--- src/rtl/msk_bb_mod.sv ---
// msk_bb_mod: MSK baseband modulator (offset-QPSK, half-sine pulses), serial bits -> 16-bit signed I/Q for the DUC.
// Latency: I_data/Q_data/out_valid update one clk after each en && sample_en cycle; outputs hold between strobes.
// Backpressure: one-entry bit holding register, bit_tready = !full; symbol slots never stall (empty slot -> zero + underrun).
// Ports: clk, reset (async, active-high); en, sample_en sequencing; bit_tdata/bit_tvalid/bit_tready bit stream;
//        I_data/Q_data/out_valid sample output; underrun sticky while en is high.
module msk_bb_mod #(
    parameter int SPS = 8,
    parameter int AMP = 16384
) (
    input  logic               clk,
    input  logic               reset,
    input  logic               en,
    input  logic               sample_en,
    input  logic               bit_tdata,
    input  logic               bit_tvalid,
    output logic               bit_tready,
    output logic signed [15:0] I_data,
    output logic signed [15:0] Q_data,
    output logic               out_valid,
    output logic               underrun
);
    localparam int            NP     = 2 * SPS;
    localparam int            CW     = $clog2(NP);
    localparam logic [CW-1:0] SPS_C  = CW'(SPS);
    localparam logic [CW-1:0] LAST_C = CW'(NP - 1);
    localparam real           PI     = 3.14159265358979323846;

    // Symbol encoding {negative, nonzero}: zero, +1, -1.
    localparam logic [1:0] SYM_ZERO = 2'b00;
    localparam logic [1:0] SYM_POS  = 2'b01;
    localparam logic [1:0] SYM_NEG  = 2'b11;

    // Half-sine magnitude table, rounded to nearest; always in 0..AMP.
    function automatic logic [15:0] lut_val(input int k);
        real x;
        x = real'(AMP) * $sin(PI * real'(k) / real'(NP));
        return 16'($rtoi(x + 0.5));
    endfunction

    function automatic logic signed [15:0] shape(input logic [1:0] sym, input logic [15:0] mag);
        if (!sym[0]) begin
            return '0;
        end
        return sym[1] ? -$signed(mag) : $signed(mag);
    endfunction

    logic [15:0] lut [NP];
    for (genvar k = 0; k < NP; k++) begin : g_lut
        assign lut[k] = lut_val(k);
    end

    logic [CW-1:0]      n_cnt_q, n_cnt_d, q_idx;
    logic [1:0]         sym_i_q, sym_i_d, sym_q_q, sym_q_d, slot_sym;
    logic               hold_v_q, hold_v_d, hold_bit_q, hold_bit_d;
    logic signed [15:0] i_q, i_d, q_q, q_d;
    logic               vld_q, vld_d, under_q, under_d;

    // Q pulse runs half a symbol (SPS samples) behind I: index (n + SPS) mod 2*SPS.
    assign q_idx    = (n_cnt_q >= SPS_C) ? n_cnt_q - SPS_C : n_cnt_q + SPS_C;
    assign slot_sym = hold_v_q ? (hold_bit_q ? SYM_POS : SYM_NEG) : SYM_ZERO;

    always_comb begin
        n_cnt_d    = n_cnt_q;
        sym_i_d    = sym_i_q;
        sym_q_d    = sym_q_q;
        hold_v_d   = hold_v_q;
        hold_bit_d = hold_bit_q;
        i_d        = i_q;
        q_d        = q_q;
        vld_d      = 1'b0;
        under_d    = under_q;

        if (!en) begin
            n_cnt_d = '0;
            sym_i_d = SYM_ZERO;
            sym_q_d = SYM_ZERO;
            i_d     = '0;
            q_d     = '0;
            under_d = 1'b0;
        end else if (sample_en) begin
            // Symbol slots: I at n=0, Q at n=SPS; the loaded symbol shapes this very sample.
            if (n_cnt_q == '0 || n_cnt_q == SPS_C) begin
                if (hold_v_q) begin
                    hold_v_d = 1'b0;
                end else begin
                    under_d = 1'b1;
                end
                if (n_cnt_q == '0) begin
                    sym_i_d = slot_sym;
                end else begin
                    sym_q_d = slot_sym;
                end
            end
            i_d     = shape(sym_i_d, lut[n_cnt_q]);
            q_d     = shape(sym_q_d, lut[q_idx]);
            vld_d   = 1'b1;
            n_cnt_d = (n_cnt_q == LAST_C) ? '0 : n_cnt_q + 1'b1;
        end

        // Accept only when empty, so a transfer never collides with a consume.
        if (bit_tvalid && !hold_v_q) begin
            hold_v_d   = 1'b1;
            hold_bit_d = bit_tdata;
        end
    end

    always_ff @(posedge clk or posedge reset) begin
        if (reset) begin
            n_cnt_q    <= '0;
            sym_i_q    <= SYM_ZERO;
            sym_q_q    <= SYM_ZERO;
            hold_v_q   <= 1'b0;
            hold_bit_q <= 1'b0;
            i_q        <= '0;
            q_q        <= '0;
            vld_q      <= 1'b0;
            under_q    <= 1'b0;
        end else begin
            n_cnt_q    <= n_cnt_d;
            sym_i_q    <= sym_i_d;
            sym_q_q    <= sym_q_d;
            hold_v_q   <= hold_v_d;
            hold_bit_q <= hold_bit_d;
            i_q        <= i_d;
            q_q        <= q_d;
            vld_q      <= vld_d;
            under_q    <= under_d;
        end
    end

    assign bit_tready = ~hold_v_q;
    assign I_data     = i_q;
    assign Q_data     = q_q;
    assign out_valid  = vld_q;
    assign underrun   = under_q;

endmodule

--- config.mk ---
export PLATFORM = ihp-sg13g2
export DESIGN_NAME = msk_bb_mod
export DESIGN_NICKNAME = d
export VERILOG_FILES = /design/src/rtl/msk_bb_mod.sv
export SDC_FILE = /design/constraint.sdc
export NUM_CORES = 1
export LEC_CHECK = 0
export ABC_CLOCK_PERIOD_IN_PS = 1200
export BUFFER_PORTS_ARGS = -buffer_cell sg13g2_buf_4
export CELL_PAD_IN_SITES_DETAIL_PLACEMENT = 1
export CELL_PAD_IN_SITES_GLOBAL_PLACEMENT = 2
export CORE_MARGIN = 17
export CORE_UTILIZATION = 35
export CTS_BUF_LIST = sg13g2_buf_4
export CTS_CLUSTER_DIAMETER = 80
export DETAILED_ROUTE_END_ITERATION = 8
export GPL_TIMING_DRIVEN = 1
export PLACE_DENSITY = 0.9
export SKIP_CTS_REPAIR_TIMING = 1
export SLEW_MARGIN = 20
export SYNTH_ARGS = -nofsm -noshare
export SYNTH_HDL_FRONTEND = slang
export SYNTH_SLANG_ARGS = --single-unit
--- constraint.sdc ---
create_clock -name clk -period 1.2 [get_ports clk]
set_input_delay 0.24 -clock clk [delete_from_list [all_inputs] [get_ports clk]]
set_output_delay 0.24 -clock clk [all_outputs]
set_load 0.02 [all_outputs]
==> qor.yml, run 1 <==
run_status:
  status: "complete, no violations"
logic_synthesis:
  synthMostInstantiatedCell: "o21ai_1"
  synth_seq_cells: 44
  synth_warnings: 1
  synth.largest_area_cell: "dfrbpq_1"
  synth-seq-area-share: 0.391
  synth_area_um2: 5510
  avgSynthCellArea_um2: 14.0
  ys.flop_type: "dfrbpq_1"
  synthTopCellsByArea: "dfrbpq_1, o21ai_1, a21oi_1"
  syn_nets: 399
  yosys-top-cells-count: "o21ai_1, dfrbpq_1, nand2_1, a21oi_1, nor2_1"
  synth_top_area_share: 0.391
  synth_cell_types: 29
  syn_inst: 393
drt:
  drc: 0
  dr.pass1.iters: 4
  wirelength_um: 13200
  antenna_left: 0
  drt-initial-drc-count: 270
  vias: 3173
  vias_per_cell: 6.22
  avgRoutedWirePerCell_um: 25.8
global_route:
  antenna_found_initial: 0
  first_global_vias: 3225
  grt_usage: 0.0690
  grt_pass1_wl_um: 20900
  grt_max_degree: 9
  grt-ovfl-total: 0
clock_network:
  cts_buffers: 9
  cts.reportedPaths.clkPinSlew_ns: 0.05
  cts.sinks: 44
  tritoncts: "done"
  insertion_delay_ns: 0.23
  cts_root_buf: "buf_4"
  clk_path_buf_depth: 2
  htreeDepth: 3
worst_setup_path:
  cp.required_ns: 1.30
  timing.rr.end: "I_data[10]$_DFFE_PP0P_"
  worstReg2RegStart: "n_cnt_q[2]$_DFFE_PP0P_"
  crit_arrival_ns: 1.25
  worst-setup-path-type: "flip-flop to flip-flop"
  rrSetupSlack_ns: 0.05
  rr_worst_depth: 7
  path_max_fanout: 4
  start_kind: "flip-flop"
  end_kind: "flip-flop"
finish:
  drive_above_1_share: 0.202
  antenna_cells: 0
  final_area_um2: 6850
  finish.net_count: 514
  fillCellCount: 1113
  area_delta_synth_final_pct: 24.2
sta:
  clock_skew_ns: 0.00706
  setup_tns_ns: 0
  drv_fanout: 0
  hold_viol_final: 0
  setup_violations: 0
  setup_ws_ns: 0.0495
  worstMarginPinSlew_ns: 0.257
  drv_slew: 0
  max-slew-margin-rel: 0.897
  timing.hold.ws_ns: 0.207
  clock.fmax_mhz: 869
  layout_min_cycle_time_ns: 1.15
  min_period_over_period: 0.959
placement:
  io_buffers: 40
  dpl_worst_slack_ns: -0.0387
  gp_congestion: 0.454
  place.detailed.hpwl_um: 10200
  place_area_um2: 6520
power_and_ir_drop:
  ir_drop_v: 0.00599
  clkPwrFrac: 0.182
  seq_power_share: 0.609
  total_power_w: 0.00349
  p_per_area_nw_per_um2: 510
  p_int_w: 0.00269
  power.switching_w: 0.000805
  p_comb_frac: 0.209
  switching_share: 0.230
  leakage_nw: 501
min_path:
  hold_path_startpoint: "bit_tdata"
  hold_path_depth: 2
  hold_class: "input port to flip-flop"
  min_delay_worst_endpoint: "hold_bit_q$_DFFE_PP0P_"
floorplanning:
  die-width_um: 160
  tap_cells: 0
  rows: 32
  die_h_um: 160
  coreArea_um2: 15100
  die_area_um2: 25400
  start_util: 0.365
  io_pins: 41
flow_run:
  timing.max_cap.violations: 0
-- per-stage QoR --
| step | std cells | utilization |
|---|---|---|
| floorplan | 393 | - |
| global route | 510 | 0.454 |
| detailed placement | 489 | 0.432 |
| global placement | 489 | 0.432 |
| finish | 510 | 0.454 |
| CTS | 502 | 0.442 |
-- logic make-up (layout without fill, tap and decap cells) --
kind of cell / count (synthesis) / count (layout) / share of synthesized area
AOI/OAI and AO/OA: 121 / 121 / 0.216
muxes: 8 / 8 / 0.0263
xor gates and xnor gates: 20 / 20 / 0.0526
and+or+nand+nor: 151 / 151 / 0.237
buffers and inverters: 49 / 166 / 0.0780
DFF: 44 / 44 / 0.391
-- worst max-delay path: stages (launching register included) --
cell,delay (ns)
dfrbpq_2,0.22
nor4_2,0.21
buf_1,0.13
o21ai_1,0.07
buf_2,0.10
buf_1,0.08
o21ai_1,0.14
a221oi_1,0.06
-- how the worst max path moves through the flow --
stage / start / end / cells past startpoint
finish: n_cnt_q[2]$_DFFE_PP0P_ / I_data[10]$_DFFE_PP0P_ / 7
global route: n_cnt_q[2]$_DFFE_PP0P_ / I_data[10]$_DFFE_PP0P_ / 7
global placement: n_cnt_q[2]$_DFFE_PP0P_ / I_data[1]$_DFFE_PP0P_ / 7
detailed placement: n_cnt_q[2]$_DFFE_PP0P_ / Q_data[8]$_DFFE_PP0P_ / 6
CTS: n_cnt_q[2]$_DFFE_PP0P_ / I_data[1]$_DFFE_PP0P_ / 7
floorplan: sample_en / Q_data[13]$_DFFE_PP0P_ / 7
-- sequential cells by signal, indices dropped and copies added, names as in the netlist --
name,cells
hold_v_q,1
out_valid,1
n_cnt_q,4
underrun,1
Q_data,16
hold_bit_q,1
sym_q_q,2
sym_i_q,2
I_data,16
-- cell usage in the layout, fill, tap and decap left out, types with 16 or more instances in the layout --
cell | synthesis | layout
buf_2 | 10 | 22
a21oi_1 | 36 | 36
dfrbpq_1 | 44 | 39
nor2_1 | 26 | 26
buf_1 | 20 | 64
nand2_1 | 42 | 40
o21ai_1 | 65 | 65
xnor2_1 | 16 | 16
buf_4 | 4 | 59
nand3_1 | 18 | 18
-- final cells by class --
cell class                 instances  area [µm²]  area share
sequential                        44        2160       0.316
timing repair buffer             141        1510       0.220
clock inverter                     4        21.8     0.00318
inverter                          12        68.9      0.0101
multi-input combinational        300        2950       0.431
clock buffer                       9         131      0.0191
-- routing by layer --
metal,vias to the layer above,routed length [µm],GRT usage
Metal1,1622,-,-
Metal3,67,5130,0.0965
Metal5,-,17,0
Metal2,1482,7660,0.191
Metal4,2,369,0
-- power by group through the flow --
stage          Combinational [W]  Clock, W  Sequential (W)
4_1_cts                 0.000683  0.000658         0.00212
3_5_place_dp            0.000678         0         0.00215
3_3_place_gp            0.000659         0         0.00215
5_1_grt                 0.000800  0.000711         0.00213
6_report                0.000730  0.000635         0.00213
2_1_floorplan           0.000421         0         0.00215
Power figures use the tool's default switching activity.
==> inputs of run 2 (changes only) <==
--- a/config.mk
+++ b/config.mk
@@ -5,17 +5,18 @@
 export SDC_FILE = /design/constraint.sdc
 export NUM_CORES = 1
 export LEC_CHECK = 0
+export ABC_AREA = 1
 export ABC_CLOCK_PERIOD_IN_PS = 1200
 export BUFFER_PORTS_ARGS = -buffer_cell sg13g2_buf_4
 export CELL_PAD_IN_SITES_DETAIL_PLACEMENT = 1
 export CELL_PAD_IN_SITES_GLOBAL_PLACEMENT = 2
 export CORE_MARGIN = 17
-export CORE_UTILIZATION = 35
+export CORE_UTILIZATION = 33
 export CTS_BUF_LIST = sg13g2_buf_4
 export CTS_CLUSTER_DIAMETER = 80
 export DETAILED_ROUTE_END_ITERATION = 8
 export GPL_TIMING_DRIVEN = 1
-export PLACE_DENSITY = 0.9
+export PLACE_DENSITY = 0.88
 export SKIP_CTS_REPAIR_TIMING = 1
 export SLEW_MARGIN = 20
 export SYNTH_ARGS = -nofsm -noshare
==> run 2 against run 1 <==
Net effect: first-iteration DRC count down 53%; synthesized cell count down 18%; routed wire length down 18%; cell count down 13%; critical endpoint is now I_data[5]$_DFFE_PP0P_.
==> qor.yml, run 2 <==
global_route:
  grt_max_degree: 9
  grt-ovfl-total: 0
  antenna_found_initial: 0
  grt_pass1_wl_um: 16800
  first_global_vias: 2645
  grt_usage: 0.0641
power_and_ir_drop:
  p_int_w: 0.00274
  seq_power_share: 0.610
  p_comb_frac: 0.214
  clkPwrFrac: 0.175
  leakage_nw: 444
  p_per_area_nw_per_um2: 600
  switching_share: 0.225
  ir_drop_v: 0.0187
  power.switching_w: 0.000795
floorplanning:
  coreArea_um2: 13300
  die_h_um: 152
  rows: 30
  start_util: 0.344
  die_area_um2: 23000
  die-width_um: 152
  io_pins: 41
  tap_cells: 0
sta:
  max-slew-margin-rel: 0.913
  drv_slew: 0
  min_period_over_period: 0.961
  drv_fanout: 0
  setup_violations: 0
  layout_min_cycle_time_ns: 1.15
  worstMarginPinSlew_ns: 0.219
  rsz0062_at_grt: "yes"
  clock_skew_ns: 0.00556
  clock.fmax_mhz: 867
  hold_viol_final: 0
clock_network:
  tritoncts: "done"
  insertion_delay_ns: 0.23
  cts.reportedPaths.clkPinSlew_ns: 0.05
  cts_root_buf: "buf_4"
  htreeDepth: 3
  cts.sinks: 44
  cts_buffers: 9
  clk_path_buf_depth: 2
worst_setup_path:
  worst-setup-path-type: "flip-flop to flip-flop"
  worstReg2RegStart: "n_cnt_q[1]$_DFFE_PP0P_"
  path_max_fanout: 7
  cp-startpoint: "n_cnt_q[1]$_DFFE_PP0P_"
  end_kind: "flip-flop"
  start_kind: "flip-flop"
  cp.required_ns: 1.31
  rrSetupSlack_ns: 0.05
  crit_arrival_ns: 1.27
placement:
  io_buffers: 40
  place.detailed.hpwl_um: 8550
  place_area_um2: 5460
  gp_congestion: 0.473
logic_synthesis:
  synth_top_area_share: 0.472
  synthTopCellsByArea: "dfrbpq_1, nand2_1, o21ai_1"
  yosys-top-cells-count: "nand2_1, o21ai_1, dfrbpq_1, inv_1, nand3_1"
  ys.flop_type: "dfrbpq_1"
  syn_nets: 329
  synth_cell_types: 26
  avgSynthCellArea_um2: 14.2
  synth_warnings: 1
  synth-seq-area-share: 0.472
  synth_area_um2: 4570
  syn_inst: 323
  synth_seq_cells: 44
  synth.largest_area_cell: "dfrbpq_1"
  synthMostInstantiatedCell: "nand2_1"
drt:
  dr.pass1.iters: 4
  wirelength_um: 10800
  drc: 0
  vias_per_cell: 5.65
  avgRoutedWirePerCell_um: 24.4
  drt-initial-drc-count: 128
  antenna_left: 0
  vias: 2513
min_path:
  hold_path_startpoint: "bit_tvalid"
  hold_class: "input port to flip-flop"
finish:
  final_area_um2: 5900
  antenna_cells: 0
  fillCellCount: 997
  drive_above_1_share: 0.243
  final_cell_mix: "nand2_1, buf_1, buf_4"
  final_common_cell: "nand2_1"
  area_delta_synth_final_pct: 29.1
  finish.net_count: 449
  finish.utilization: 0.444
flow_run:
  timing.max_cap.violations: 0
run_status:
  status: "complete, no violations"
-- run 2: cell count changes in the layout (fill, tap and decap cells not counted), sizes merged, moves of 8 or more --
cell | previous run | this run
o21ai | 65 | 54
a21oi | 36 | 17
nand2 | 43 | 85
nand2b | 13 | 5
xnor2 | 16 | 5
nor2b | 15 | 0
inv | 16 | 42
buf | 150 | 131
or2 | 10 | 0
a221oi | 13 | 0
-- run 2: cell families (layout without fill, tap and decap cells) --
logic type      count (synthesis)  count (layout)  synth area share
compound gates                 74              74             0.149
xor+xnor                        5               5            0.0159
buf+inv                        51             173            0.0961
flops                          44              44             0.472
mux                             2               2           0.00794
simple gates                  147             147             0.259
-- run 2: worst paths after layout --
path                                               end  cells after the start
worst max-delay path             I_data[5]$_DFFE_PP0P_                     11
min in group asynchronous       Q_data[13]$_DFFE_PP0P_                      2
max in group asynchronous        I_data[6]$_DFFE_PP0P_                      4
worst min register to register  I_data[13]$_DFFE_PP0P_                      2
worst max register to register   I_data[5]$_DFFE_PP0P_                     11
worst min-delay path              hold_v_q$_DFFE_PP0P_                      3
-- run 2: routing by layer --
metal	GRT usage	vias up	routed length, µm
Metal4	0	3	343
Metal5	0	-	12
Metal3	0.101	39	4720
Metal2	0.162	1148	5760
Metal1	-	1323	-
-- run 2: layout make-up --
type,instances,area (µm²),area share
sequential,44,2160,0.366
inverter,38,249,0.0421
clock inverter,4,21.8,0.00369
clock buffer,9,131,0.0221
timing repair buffer,122,1300,0.220
multi-input combinational,228,2040,0.346
-- run 2: power groups by stage --
stage               clock [W]  combinational [W]  sequential, W
floorplan                   0           0.000363        0.00221
global placement            0           0.000653        0.00218
detailed placement          0           0.000663        0.00219
CTS                  0.000637           0.000666        0.00216
global route         0.000696           0.000835        0.00217
finish               0.000619           0.000759        0.00216
-- run 2: worst max-delay path: stages (launching register included) --
cell and delay, ns:
dfrbpq_2 0.22, nor2_2 0.10, buf_8 0.10, nand2_2 0.07
inv_2 0.06, nand2_2 0.05, nand2_2 0.07, buf_8 0.09
buf_4 0.10, nand3b_1 0.08, nand3_1 0.06, o21ai_1 0.04
-- run 2: through the flow --
| step | instances | hold slack, ns | total power [W] | setup TNS [ns] | setup slack (ns) |
|---|---|---|---|---|---|
| after floorplan | 323 | 0.268 | 0.00257 | 0 | 0.152 |
| after global placement | 409 | 0.281 | 0.00283 | -0.0240 | -0.0240 |
| after detailed placement | 409 | 0.285 | 0.00285 | -0.0429 | -0.0313 |
| after CTS | 422 | 0.182 | 0.00346 | -0.0913 | -0.0494 |
| after global routing | 445 | 0.174 | 0.00370 | -0.370 | -0.0506 |
| final | 445 | 0.195 | 0.00354 | 0 | 0.0462 |
